## src/rtl/mux_from_pc_rs1_to_pc_pkg.sv

```systemverilog
// Shared definitions for the jump-base selector: datapath width and the
// base-select encodings driven by the decoder onto mrs1andpc_ctr2.
package mux_from_pc_rs1_to_pc_pkg;

    // Default RV32 datapath width.
    localparam int XLEN = 32;

    // Base-select encodings.
    // SEL_PC  : JAL and conditional branches compute pc + imm.
    // SEL_RS1 : JALR computes (rs1 + imm) with bit 0 cleared.
    localparam logic SEL_PC  = 1'b0;
    localparam logic SEL_RS1 = 1'b1;

endpackage : mux_from_pc_rs1_to_pc_pkg

```

## src/rtl/mux_from_pc_rs1_to_pc_mux2.sv

```systemverilog
// Generic 2:1 multiplexer. A select of 0 picks in0 and 1 picks in1.
// An unknown select is not masked, so X reaches the output.
module mux_from_pc_rs1_to_pc_mux2 #(
    parameter int W = 32
) (
    input  logic         sel,
    input  logic [W-1:0] in0,
    input  logic [W-1:0] in1,
    output logic [W-1:0] out
);

    // Pure combinational select with no clock or reset involvement.
    always_comb begin
        out = sel ? in1 : in0;
    end

endmodule : mux_from_pc_rs1_to_pc_mux2

```

## src/rtl/mux_from_pc_rs1_to_pc.sv

```systemverilog
// Jump-base selector for the single-cycle RV32 core.
//
// This block picks either pc (JAL/branch) or rs1 (JALR) as the base, then
// adds the immediate. On the rs1 path it clears bit 0 of the result. It
// flags targets that are not 4-byte aligned. It also keeps a registered
// copy of the last taken target for trace/debug.
//
// jump_en is a single-cycle capture strobe, not a handshake. On any rising
// edge where it is high, the current combinational target is captured.
// There is no backpressure.
module mux_from_pc_rs1_to_pc #(
    parameter int                                    XLEN         = mux_from_pc_rs1_to_pc_pkg::XLEN,
    parameter logic [XLEN-1:0]                       RESET_TARGET = '0
) (
    input  logic            clk,
    input  logic            rst_n,
    input  logic            mrs1andpc_ctr2,
    input  logic [XLEN-1:0] pc,
    input  logic [XLEN-1:0] rs1,
    input  logic [XLEN-1:0] imm,
    input  logic            jump_en,
    output logic [XLEN-1:0] mrs1andpc_out,
    output logic [XLEN-1:0] target,
    output logic            target_misaligned,
    output logic [XLEN-1:0] target_q,
    output logic            target_valid_q
);

    import mux_from_pc_rs1_to_pc_pkg::*;

    logic [XLEN-1:0] sum;

    // Base select between the PC register and the register-file read port.
    mux_from_pc_rs1_to_pc_mux2 #(
        .W (XLEN)
    ) u_base_mux (
        .sel (mrs1andpc_ctr2),
        .in0 (pc),
        .in1 (rs1),
        .out (mrs1andpc_out)
    );

    // Target arithmetic. The sum wraps modulo 2^XLEN on purpose, and no
    // overflow is reported. JALR drops bit 0 of the sum. The misalignment
    // flag only looks at bit 1, because compressed instructions are not
    // supported (IALIGN = 32).
    always_comb begin
        sum = mrs1andpc_out + imm;
        if (mrs1andpc_ctr2 == SEL_RS1) begin
            target = {sum[XLEN-1:1], 1'b0};
        end else begin
            target = sum;
        end
        target_misaligned = target[1];
    end

    // Trace capture of the last taken target. Reset takes priority over
    // jump_en. Misaligned targets are still captured, because the control
    // unit owns the trap decision.
    always_ff @(posedge clk or negedge rst_n) begin
        if (!rst_n) begin
            target_q       <= RESET_TARGET;
            target_valid_q <= 1'b0;
        end else if (jump_en) begin
            target_q       <= target;
            target_valid_q <= 1'b1;
        end
    end

endmodule : mux_from_pc_rs1_to_pc

```

## config.mk

```make
export PLATFORM = asap7
export DESIGN_NAME = mux_from_pc_rs1_to_pc
export DESIGN_NICKNAME = d
export VERILOG_FILES = /design/src/rtl/mux_from_pc_rs1_to_pc_pkg.sv /design/src/rtl/mux_from_pc_rs1_to_pc_mux2.sv /design/src/rtl/mux_from_pc_rs1_to_pc.sv
export SDC_FILE = /design/constraint.sdc
export NUM_CORES = 1
export LEC_CHECK = 0
export BUFFER_PORTS_ARGS = -buffer_cell BUFx4_ASAP7_75t_R
export CELL_PAD_IN_SITES_DETAIL_PLACEMENT = 1
export CELL_PAD_IN_SITES_GLOBAL_PLACEMENT = 2
export CORE_ASPECT_RATIO = 0.6
export CORE_MARGIN = 3
export CORE_UTILIZATION = 33
export CORNER = BC
export CTS_BUF_LIST = BUFx16f_ASAP7_75t_R
export DETAILED_ROUTE_END_ITERATION = 12
export GPL_TIMING_DRIVEN = 0
export HOLD_SLACK_MARGIN = 2.0
export PLACE_DENSITY = 0.93
export SLEW_MARGIN = 10
export SYNTH_ARGS = -nofsm -noshare
export SYNTH_HDL_FRONTEND = slang
export SYNTH_SLANG_ARGS = --single-unit
```

## constraint.sdc

```tcl
# times in ps, capacitances in fF
create_clock -name clk -period 1000 [get_ports clk]
set_input_delay 150 -clock clk [delete_from_list [all_inputs] [get_ports clk]]
set_output_delay 150 -clock clk [all_outputs]
set_load 1 [all_outputs]
```

==> results of run 1 <==
==> logic make-up (layout without fill, tap and decap cells) <==
logic type	count (synthesis)	count (layout)	share of synthesized area (%)
adder cells (fa/ha/maj)	23	23	4.75
buffers and inverters	89	293	8.64
AO/OA/AOI/OAI	147	147	25.7
flip-flops	33	33	19.2
AND/OR/NAND/NOR	200	200	27.6
XOR/XNOR	57	57	14.0
other	1	33	0.0672
==> per-layer routing <==
layer | part of all wire (%) | wire, um | vias to the layer above
M2 | 34 | 870 | 3270
M1 | - | - | 2312
M7 | 0 | 0 | -
M5 | 9.5 | 244 | 2
M4 | 16 | 412 | 151
M3 | 40 | 1030 | 407
M6 | 0 | 0 | 0
==> path summary, 6_finish.rpt <==
path | slack [ps] | depth (start not counted) | startpoint | to
setup / recovery | 386 | 15 | mrs1andpc_ctr2 | target[24]
hold / removal | 38 | 1 | target_valid_q$_DFFE_PN0P_ | target_valid_q$_DFFE_PN0P_
setup reg to reg | 908 | 2 | target_q[27]$_DFFE_PN0P_ | target_q[27]$_DFFE_PN0P_
hold reg to reg | 38 | 1 | target_valid_q$_DFFE_PN0P_ | target_valid_q$_DFFE_PN0P_
max in group asynchronous | 853 | 1 | rst_n | target_q[6]$_DFFE_PN0P_
min in group asynchronous | 126 | 1 | rst_n | target_q[29]$_DFFE_PN0P_
==> cells in the final DEF, fill, tap and decap left out, drive strengths merged, types with 2 or more instances in the layout <==
master and count:
AND2 97, AND3 17, AND4 23, AO21 82, AO211 4, AO22 3, AO221 10, AO31 2
AO32 2, AOI21 3, AOI211 5, AOI221 5, BUF 247, DFFASRHQN 33, INV 46, MAJ 22
NAND2 13, NOR2 25, OA21 11, OA211 11, OA31 2, OAI21 4, OR2 9, OR3 13
TIEHI 33, XNOR2 10, XOR2 47
==> critical path, stage by stage <==
cell and delay [ps]:
BUFx4 19, INVx2 11, BUFx3 22, AO21x1 19, BUFx3 15, INVx1 11
FAx1 23, MAJx2 28, MAJx2 23, AND3x1 13, OA21x2 17, OR3x1 35
AO21x1 27, XOR2x2 27, BUFx4 18
==> area by class of cell <==
class / count / area [um^2]
Multi-Input combinational cell: 427 / 46.9
Tap cell: 78 / 2.27
Clock buffer: 5 / 1.60
Timing Repair Buffer: 196 / 20.0
Tie cell: 33 / 1.44
Buffer: 46 / 3.73
Inverter: 43 / 1.90
Sequential cell: 33 / 12.5
Fill cell: 1339 / 99.9
Clock inverter: 3 / 0.204
==> through the flow <==
stage / worst slack, ps / util [%] / hold slack [ps]
3_3_place_gp: 389 / 46.6 / 37.5
3_5_place_dp: 387 / 46.6 / 38.5
6_report: 386 / 47.6 / 38.3
4_1_cts: 387 / 47.6 / 38.8
2_1_floorplan: 451 / - / 36.0
5_1_grt: 377 / 47.6 / 39.7
==> power by group <==
group          switching [mW]  internal, mW
Clock                  0.0255        0.0467
Sequential            0.00830        0.0583
Combinational          0.0850         0.124
Total                   0.119         0.229
==> sequential cells by signal (all words and copies together), names as in the netlist <==
register        cells
target_valid_q      1
target_q           32
==> reports/results.txt, run 1 <==
Status = completed
Pleak = 59.9 nW
Placer Congestion = 0.556
First-pass GRT wire length = 3670 um
M3 usage = 12.8%
GRT busiest layer = M2
Placed Area = 88.8 um^2
Skew-Pair Late Insertion Delay = 33 ps
CTS tree = built
Nets = 886
Drt total wl = 2560 um
Vias in the first global route = 5,985
Die width = 24.1 um
Final Hold Fails = 0
Initial Util = 34.2%
IR drop worst, VDD = 1100 uV
Endpoints failing setup = 0
Layout cell share with drive strength beyond 1 = 59.7%
Area leader, netlist = DFFASRHQNx1
Worst endpoint data arrival time = 464 ps
Layout Cells excl Fill = 864
Routed Antenna Nets = 0
Pwr per Cell Area = 3830 nW/um^2
Postcts setup bufs = 0
Number of H-tree levels = 2
Syn Inst Count = 550
Clock transition at the registers of the reported paths = 10 ps
Post-CTS Resized = 0
Total of max-cap violations = 0
Iter 0 DRT Violations = 120
Synth top cells by count = AND2x2, AO21x1, XOR2x2
Clk root buf = BUFx16f
Placed cells = 856
RSZ-0062 raised after global routing = false
WP data required = 850 ps
Share of the synthesized area in the top cell type = 19.2%
Final period utilization = 61.4%
Worst Skew = 0 ps
Clk sink count = 33
CP Capture Type = output port
Via density = 7.11
Final Max Tran Viols = 0
Diode count = 0
Rows = 39
Routed len/inst = 2.96 um
Slew @ Worst Pin = 76.7 ps
Ports = 198
Largest cells by area after synthesis = DFFASRHQNx1, AND2x2, XOR2x2
DP Wirelength = 2270 um
Max clock buf depth = 2
Core area = 190 um^2
Tot Pwr = 0.347 mW
Syn_area_per_cell = 0.118 um^2
DRC = 0
# port buffers = 196
Aggregate global-route resource usage = 7.33%
Fin crit period = 614 ps
Via count = 6,142
Fraction of registers with async set/reset = 100%
Fmax achieved = 1630 MHz
Max FO, Critical Path = 10
Setup CP Type = input port to output port
GR Layer Usage M2 = 14.1%
Number of detailed-route iterations in the first pass = 4
Die ar. = 407 um^2
Synth unique cells = 39
Die height = 16.9 um
FF+latch count, synth = 33
Gr ovfl total = 0
Finished Cell Area = 90.6 um^2
Cell Area, Synth = 65.1 um^2
Setup tns final = 0 ps
Area Growth Syn to Fin = 39.1%
Cts bufs inserted = 5
CP Launch Type = input port
Main synth FF type = DFFASRHQNx1
GR Util M4 = 5.54%
Sequential element share of the synthesized area = 19.2%
Count leader, synth = AND2x2
Pin count of the biggest net entering global routing = 34
HP Class = flip-flop to flip-flop
Hold Buf Count CTS = 0
Synth Warn # = 1
Slew Limit Headroom = 76.0%
No activity file was read; power rests on OpenSTA's default activity.
==> run 2: changes to the inputs <==
--- a/config.mk
+++ b/config.mk
@@ -10,13 +10,13 @@
 export CELL_PAD_IN_SITES_GLOBAL_PLACEMENT = 2
 export CORE_ASPECT_RATIO = 0.6
 export CORE_MARGIN = 3
-export CORE_UTILIZATION = 33
+export CORE_UTILIZATION = 27
 export CORNER = BC
 export CTS_BUF_LIST = BUFx16f_ASAP7_75t_R
 export DETAILED_ROUTE_END_ITERATION = 12
 export GPL_TIMING_DRIVEN = 0
 export HOLD_SLACK_MARGIN = 2.0
-export PLACE_DENSITY = 0.93
+export PLACE_DENSITY = 0.82
 export SLEW_MARGIN = 10
 export SYNTH_ARGS = -nofsm -noshare
 export SYNTH_HDL_FRONTEND = slang
==> constraint.sdc (replaced) <==
# times in ps, capacitances in fF
create_clock -name clk -period 515 [get_ports clk]
set_input_delay 77.25 -clock clk [delete_from_list [all_inputs] [get_ports clk]]
set_output_delay 77.25 -clock clk [all_outputs]
set_load 1 [all_outputs]
==> run 2 against run 1 <==
  * Via count is 3.0% lower
  * Clock skew stayed put
  * Routed wire length is 2.0% higher
  * Critical path type unchanged
  * Largest cell class unchanged
  * Largest power group unchanged
==> reports/results.txt, run 2 (synthesis gave the netlist of run 1 again) <==
Status = completed (unchanged)
Fill cells = 1,463 (was 1,339)
CTS tree = built (unchanged)
Placed cells = 864 (was 856)
DRC = 0 (unchanged)
Initial Util = 28.1% (was 34.2%)
Critical path buffer and inverter count = 5 (was 6)
Worst Skew = 0 ps (unchanged)
Worst Hold Path EP = target_valid_q$_DFFE_PN0P_ (unchanged)
Clk sink count = 33 (unchanged)
Via count = 5,955 (was 6,142)
Aggregate global-route resource usage = 6.38% (was 7.33%)
Top register by number of flip-flops = target_q (unchanged)
First-pass GRT wire length = 3640 um (was 3670 um)
Slew @ Worst Pin = 78.5 ps (was 76.7 ps)
Top Registers = target_q x32, target_valid_q x1 (unchanged)
Layout Cells excl Fill = 871 (was 864)
# port buffers = 196 (unchanged)
Routed Antenna Nets = 0 (unchanged)
Drt total wl = 2610 um (was 2560 um)
Final period utilization = 90.5%
Core area = 232 um^2 (was 190 um^2)
M3 routed WL = 968 um (was 1030 um)
Crit path largest cell delay = 35 ps (about the same)
Worst Hold Depth = 1 (unchanged)
Rows = 43 (was 39)
Die ar. = 470 um^2 (was 407 um^2)
Worst hold start = target_valid_q$_DFFE_PN0P_ (unchanged)
Cts bufs inserted = 5 (unchanged)
Layout cell share with drive strength beyond 1 = 59.5% (was 59.7%)
Slew Limit Headroom = 75.5% (was 76.0%)
Total of max-cap violations = 0 (unchanged)
M2 wire length = 996 um (was 870 um)
Worst endpoint data arrival time = 389 ps (was 464 ps)
Via density = 6.84 (was 7.11)
Routed len/inst = 2.99 um (was 2.96 um)
DP Wirelength = 2360 um (was 2270 um)
Placed Area = 89.0 um^2 (was 88.8 um^2)
Pwr per Cell Area = 7350 nW/um^2 (was 3830 nW/um^2)
Final Max Tran Viols = 0 (unchanged)
Vias in the first global route = 5,802 (was 5,985)
Pin count of the biggest net entering global routing = 34 (unchanged)
Max clock buf depth = 2 (unchanged)
Placer Congestion = 0.560 (was 0.556)
Fmax achieved = 2150 MHz
Die height = 18.0 um (was 16.9 um)
Clk root buf = BUFx16f (unchanged)
Number of detailed-route iterations in the first pass = 4 (unchanged)
Final Hold Fails = 0 (unchanged)
Max reg flops = 32 (unchanged)
Flop-to-flop setup slack = 424 ps (was 908 ps)
Finished Cell Area = 90.7 um^2 (was 90.6 um^2)
IR drop worst, VDD = 3150 uV (was 1100 uV)
Ports = 198 (unchanged)
Commonest non-fill, non-tap cell in the layout = BUFx4 (unchanged)
Clock transition at the registers of the reported paths = 7 ps (was 10 ps)
Slowest CP cell = OR3x1 (unchanged)
Iter 0 DRT Violations = 111 (was 120)
Max FO, Critical Path = 10 (unchanged)
Tot Pwr = 0.667 mW (was 0.347 mW)
Die width = 26.0 um (was 24.1 um)
Setup CP Type = input port to output port (unchanged)
Final core occ = 39.1% (was 47.6%)
Crit path max-delay family = buffers and inverters (unchanged)
Wire length on M4 = 462 um (was 412 um)
Gr ovfl total = 0 (unchanged)
Setup slack after layout = 48.9 ps (was 386 ps)
Skew-Pair Late Insertion Delay = 31 ps (was 33 ps)
Diode count = 0 (unchanged)
Setup tns final = 0 ps (unchanged)
Endpoints failing setup = 0 (unchanged)
Number of H-tree levels = 2 (unchanged)
Area Growth Syn to Fin = 39.3% (was 39.1%)
Nets = 886 (unchanged)
R2R cell count = 2 (unchanged)
Fin crit period = 466 ps
DP Worst Slack = 47.8 ps (was 387 ps)
CP Capture Type = output port (unchanged)
Worst hold slack = 38.1 ps (was 38.3 ps)
Postcts setup bufs = 0 (unchanged)
Commonest non-fill, non-tap cells in the layout = BUFx4, AND2x2, AO21x1 (unchanged)
Critical Path Start = mrs1andpc_ctr2 (unchanged)
R2r startpoint = target_q[31]$_DFFE_PN0P_ (was target_q[27]$_DFFE_PN0P_)
Worst R2R End = target_q[31]$_DFFE_PN0P_ (was target_q[27]$_DFFE_PN0P_)
CP Launch Type = input port (unchanged)
Worst-path cell chain = BUFx4, BUFx4f, AND2x2, AO21x1, BUFx3, INVx1, FAx1, MAJx2, MAJx2, AND3x1, OA21x2, OR3x1, AO21x1, XOR2x2, BUFx4 (was BUFx4, INVx2, BUFx3, AO21x1, BUFx3, INVx1, FAx1, MAJx2, MAJx2, AND3x1, OA21x2, OR3x1, AO21x1, XOR2x2, BUFx4)
Pleak = 59.8 nW (was 59.9 nW)
Post-CTS Resized = 0 (unchanged)
HP Class = flip-flop to flip-flop (unchanged)
WP data required = 438 ps (was 850 ps)
RSZ-0062 raised after global routing = false (unchanged)
Hold Buf Count CTS = 0 (unchanged)
[run 2: cell types whose count changed in the layout (fill, tap and decap cells not counted), sizes merged]
cell  delta
INV      -1
[run 2: per-layer routing]
layer	vias to the layer above	GRT usage [%]	part of all wire, %
M3	375	10.4	37
M7	-	0	0
M5	0	2.45	6.9
M2	3164	13.7	38
M4	105	5.09	18
M6	0	0	0
M1	2311	-	-
[run 2: final cells by class]
type	instances	area (um^2)	share of cell area [%]
clock buffer	5	1.60	1.77
tap	86	2.51	2.76
sequential	33	12.5	13.8
inverter	43	1.90	2.09
buffer	46	3.73	4.11
clock inverter	2	0.102	0.112
tie	33	1.44	1.59
multi-input combinational	427	46.9	51.7
timing repair buffer	196	20.0	22.0
[run 2: power by group]
part | internal, mW | switching, mW | total (mW)
Clock | 0.0892 | 0.0417 | 0.131
Sequential | 0.113 | 0.0157 | 0.129
Combinational | 0.240 | 0.167 | 0.407
Total | 0.443 | 0.224 | 0.667
[run 2: worst max-delay path by stage]
stage,endpoint,slack [ps],cells after the start
after CTS,target[24],48,15
after detailed placement,target[24],48,15
after floorplan,target[24],111,13
after global placement,target[24],51,15
final,target[24],49,15
after global routing,target[24],39,15
==> run 3: changes to the inputs <==
--- a/config.mk
+++ b/config.mk
@@ -5,7 +5,7 @@
 export SDC_FILE = /design/constraint.sdc
 export NUM_CORES = 1
 export LEC_CHECK = 0
-export BUFFER_PORTS_ARGS = -buffer_cell BUFx4_ASAP7_75t_R
+export BUFFER_PORTS_ARGS = -buffer_cell BUFx2_ASAP7_75t_R
 export CELL_PAD_IN_SITES_DETAIL_PLACEMENT = 1
 export CELL_PAD_IN_SITES_GLOBAL_PLACEMENT = 2
 export CORE_ASPECT_RATIO = 0.6
==> run 3 against run 2 <==
  * Total power is 6.4% lower
  * Global-route usage down 0.092 points
  * First-iteration DRC count up 66%
  * Cell count increased by 0.11%
  * Combinational power fell by 12%
  * Setup slack improved by 4.0 ps
  * Clock skew unchanged
  * Hold slack worse by 0.34 ps
  * Utilization down 2.4 points
  * Largest cell class unchanged
  * Largest power group unchanged
  * Clock power rose by 3%
  * Sequential power about the same
==> reports/results.txt, run 3 (synthesis gave the netlist of run 1 again) <==
Clk sink count = 33 (unchanged)
Commonest non-fill, non-tap cells in the layout = BUFx2, AND2x2, AO21x1 (was BUFx4, AND2x2, AO21x1)
Initial Util = 28.1% (unchanged)
Postcts setup bufs = 0 (unchanged)
Slew @ Worst Pin = 116 ps (was 78.5 ps)
Number of detailed-route iterations in the first pass = 4 (unchanged)
DP Wirelength = 2280 um (was 2360 um)
Final period utilization = 89.7% (was 90.5%)
Top Registers = target_q x32, target_valid_q x1 (unchanged)
Top register by number of flip-flops = target_q (unchanged)
HP Class = flip-flop to flip-flop (unchanged)
Cts bufs inserted = 5 (unchanged)
Setup tns final = 0 ps (unchanged)
Placer Congestion = 0.562 (was 0.560)
RSZ-0062 raised after global routing = false (unchanged)
Fin crit period = 462 ps (was 466 ps)
Via density = 6.76 (was 6.84)
Clock transition at the registers of the reported paths = 8 ps (was 7 ps)
WP data required = 438 ps (about the same)
Endpoints failing setup = 0 (unchanged)
Setup slack after layout = 52.8 ps (was 48.9 ps)
Nets = 886 (unchanged)
Final Hold Fails = 0 (unchanged)
Max FO, Critical Path = 10 (unchanged)
Diode count = 0 (unchanged)
Pleak = 53.5 nW (was 59.8 nW)
Drt total wl = 2540 um (was 2610 um)
Worst Hold Depth = 1 (unchanged)
Die ar. = 470 um^2 (unchanged)
Max clock buf depth = 2 (unchanged)
Ports = 198 (unchanged)
Pin count of the biggest net entering global routing = 34 (unchanged)
Via count = 5,891 (was 5,955)
Rows = 43 (unchanged)
IR drop worst, VDD = 2380 uV (was 3150 uV)
Total of max-cap violations = 0 (unchanged)
Hold Buf Count CTS = 0 (unchanged)
Iter 0 DRT Violations = 184 (was 111)
Routed Antenna Nets = 0 (unchanged)
Final Max Tran Viols = 0 (unchanged)
Routed len/inst = 2.92 um (was 2.99 um)
# port buffers = 196 (unchanged)
Vias in the first global route = 5,576 (was 5,802)
DRC = 0 (unchanged)
CTS tree = built (unchanged)
Max reg flops = 32 (unchanged)
Die width = 26.0 um (unchanged)
Clk root buf = BUFx16f (unchanged)
Slew Limit Headroom = 63.8% (was 75.5%)
Core area = 232 um^2 (unchanged)
R2R cell count = 2 (unchanged)
Worst endpoint data arrival time = 385 ps (was 389 ps)
Fmax achieved = 2160 MHz (was 2150 MHz)
CP Capture Type = output port (unchanged)
First-pass GRT wire length = 3580 um (was 3640 um)
Skew-Pair Late Insertion Delay = 31 ps (about the same)
Commonest non-fill, non-tap cell in the layout = BUFx2 (was BUFx4)
Status = completed (unchanged)
Post-CTS Resized = 0 (unchanged)
Aggregate global-route resource usage = 6.29% (was 6.38%)
Pwr per Cell Area = 7330 nW/um^2 (was 7350 nW/um^2)
Number of H-tree levels = 2 (unchanged)
Gr ovfl total = 0 (unchanged)
Layout cell share with drive strength beyond 1 = 59.5% (about the same)
Setup CP Type = input port to output port (unchanged)
Area Growth Syn to Fin = 30.7% (was 39.3%)
DP Worst Slack = 51.7 ps (was 47.8 ps)
Die height = 18.0 um (unchanged)
CP Launch Type = input port (unchanged)
Worst Skew = 0 ps (unchanged)
run 3: final cells by class:
| type | instances | area (um^2) |
|---|---|---|
| tap | 86 | 2.51 |
| fill | 1565 | 147 |
| buffer | 46 | 3.73 |
| tie | 33 | 1.44 |
| multi-input combinational | 427 | 46.9 |
| sequential | 33 | 12.5 |
| clock inverter | 3 | 0.175 |
| inverter | 43 | 1.90 |
| clock buffer | 5 | 1.60 |
| timing repair buffer | 196 | 14.3 |
run 3: layer usage:
metal	routed length (um)	GRT usage [%]	share of wire (%)	vias to the layer above
M7	0	0	0	-
M6	0	0	0	0
M5	196	2.84	7.7	0
M4	438	5.04	17	105
M3	875	9.33	34	347
M2	1030	14.2	41	3127
M1	-	-	-	2312
run 3: through the flow:
stage | cells | utilization (%) | hold WS, ps | instance area (um^2) | power [mW]
2_1_floorplan | 582 | - | 36.0 | 66.5 | 0.371
3_3_place_gp | 864 | 35.9 | 37.5 | 83.3 | 0.495
3_5_place_dp | 864 | 35.9 | 37.7 | 83.3 | 0.498
4_1_cts | 872 | 36.7 | 38.1 | 85.1 | 0.633
5_1_grt | 872 | 36.7 | 39.6 | 85.1 | 0.653
6_report | 872 | 36.7 | 37.8 | 85.1 | 0.624
run 3: critical path, stage by stage:
cell and delay (ps):
BUFx2 18, INVx2 13, BUFx3 21, AO21x1 18
BUFx3 15, INVx1 11, FAx1 22, MAJx2 28
MAJx2 24, AND3x1 13, OA21x2 16, OR3x1 35
AO21x1 28, XOR2x2 26, BUFx2 13
run 3: final timing paths:
check                                            from                    endpoint  slack (ps)
setup / recovery                       mrs1andpc_ctr2                  target[24]          53
hold / removal             target_valid_q$_DFFE_PN0P_  target_valid_q$_DFFE_PN0P_          38
setup reg to reg             target_q[27]$_DFFE_PN0P_    target_q[27]$_DFFE_PN0P_         423
hold reg to reg            target_valid_q$_DFFE_PN0P_  target_valid_q$_DFFE_PN0P_          38
max in group asynchronous                       rst_n    target_q[22]$_DFFE_PN0P_         426
min in group asynchronous                       rst_n    target_q[18]$_DFFE_PN0P_          63
run 3: power breakdown:
part / internal, mW / total [mW] / leakage, nW / switching (mW)
Sequential: 0.113 / 0.129 / 3.91 / 0.0158
Combinational: 0.194 / 0.360 / 47.8 / 0.166
Clock: 0.0901 / 0.135 / 1.73 / 0.0446
Total: 0.398 / 0.624 / 53.5 / 0.226
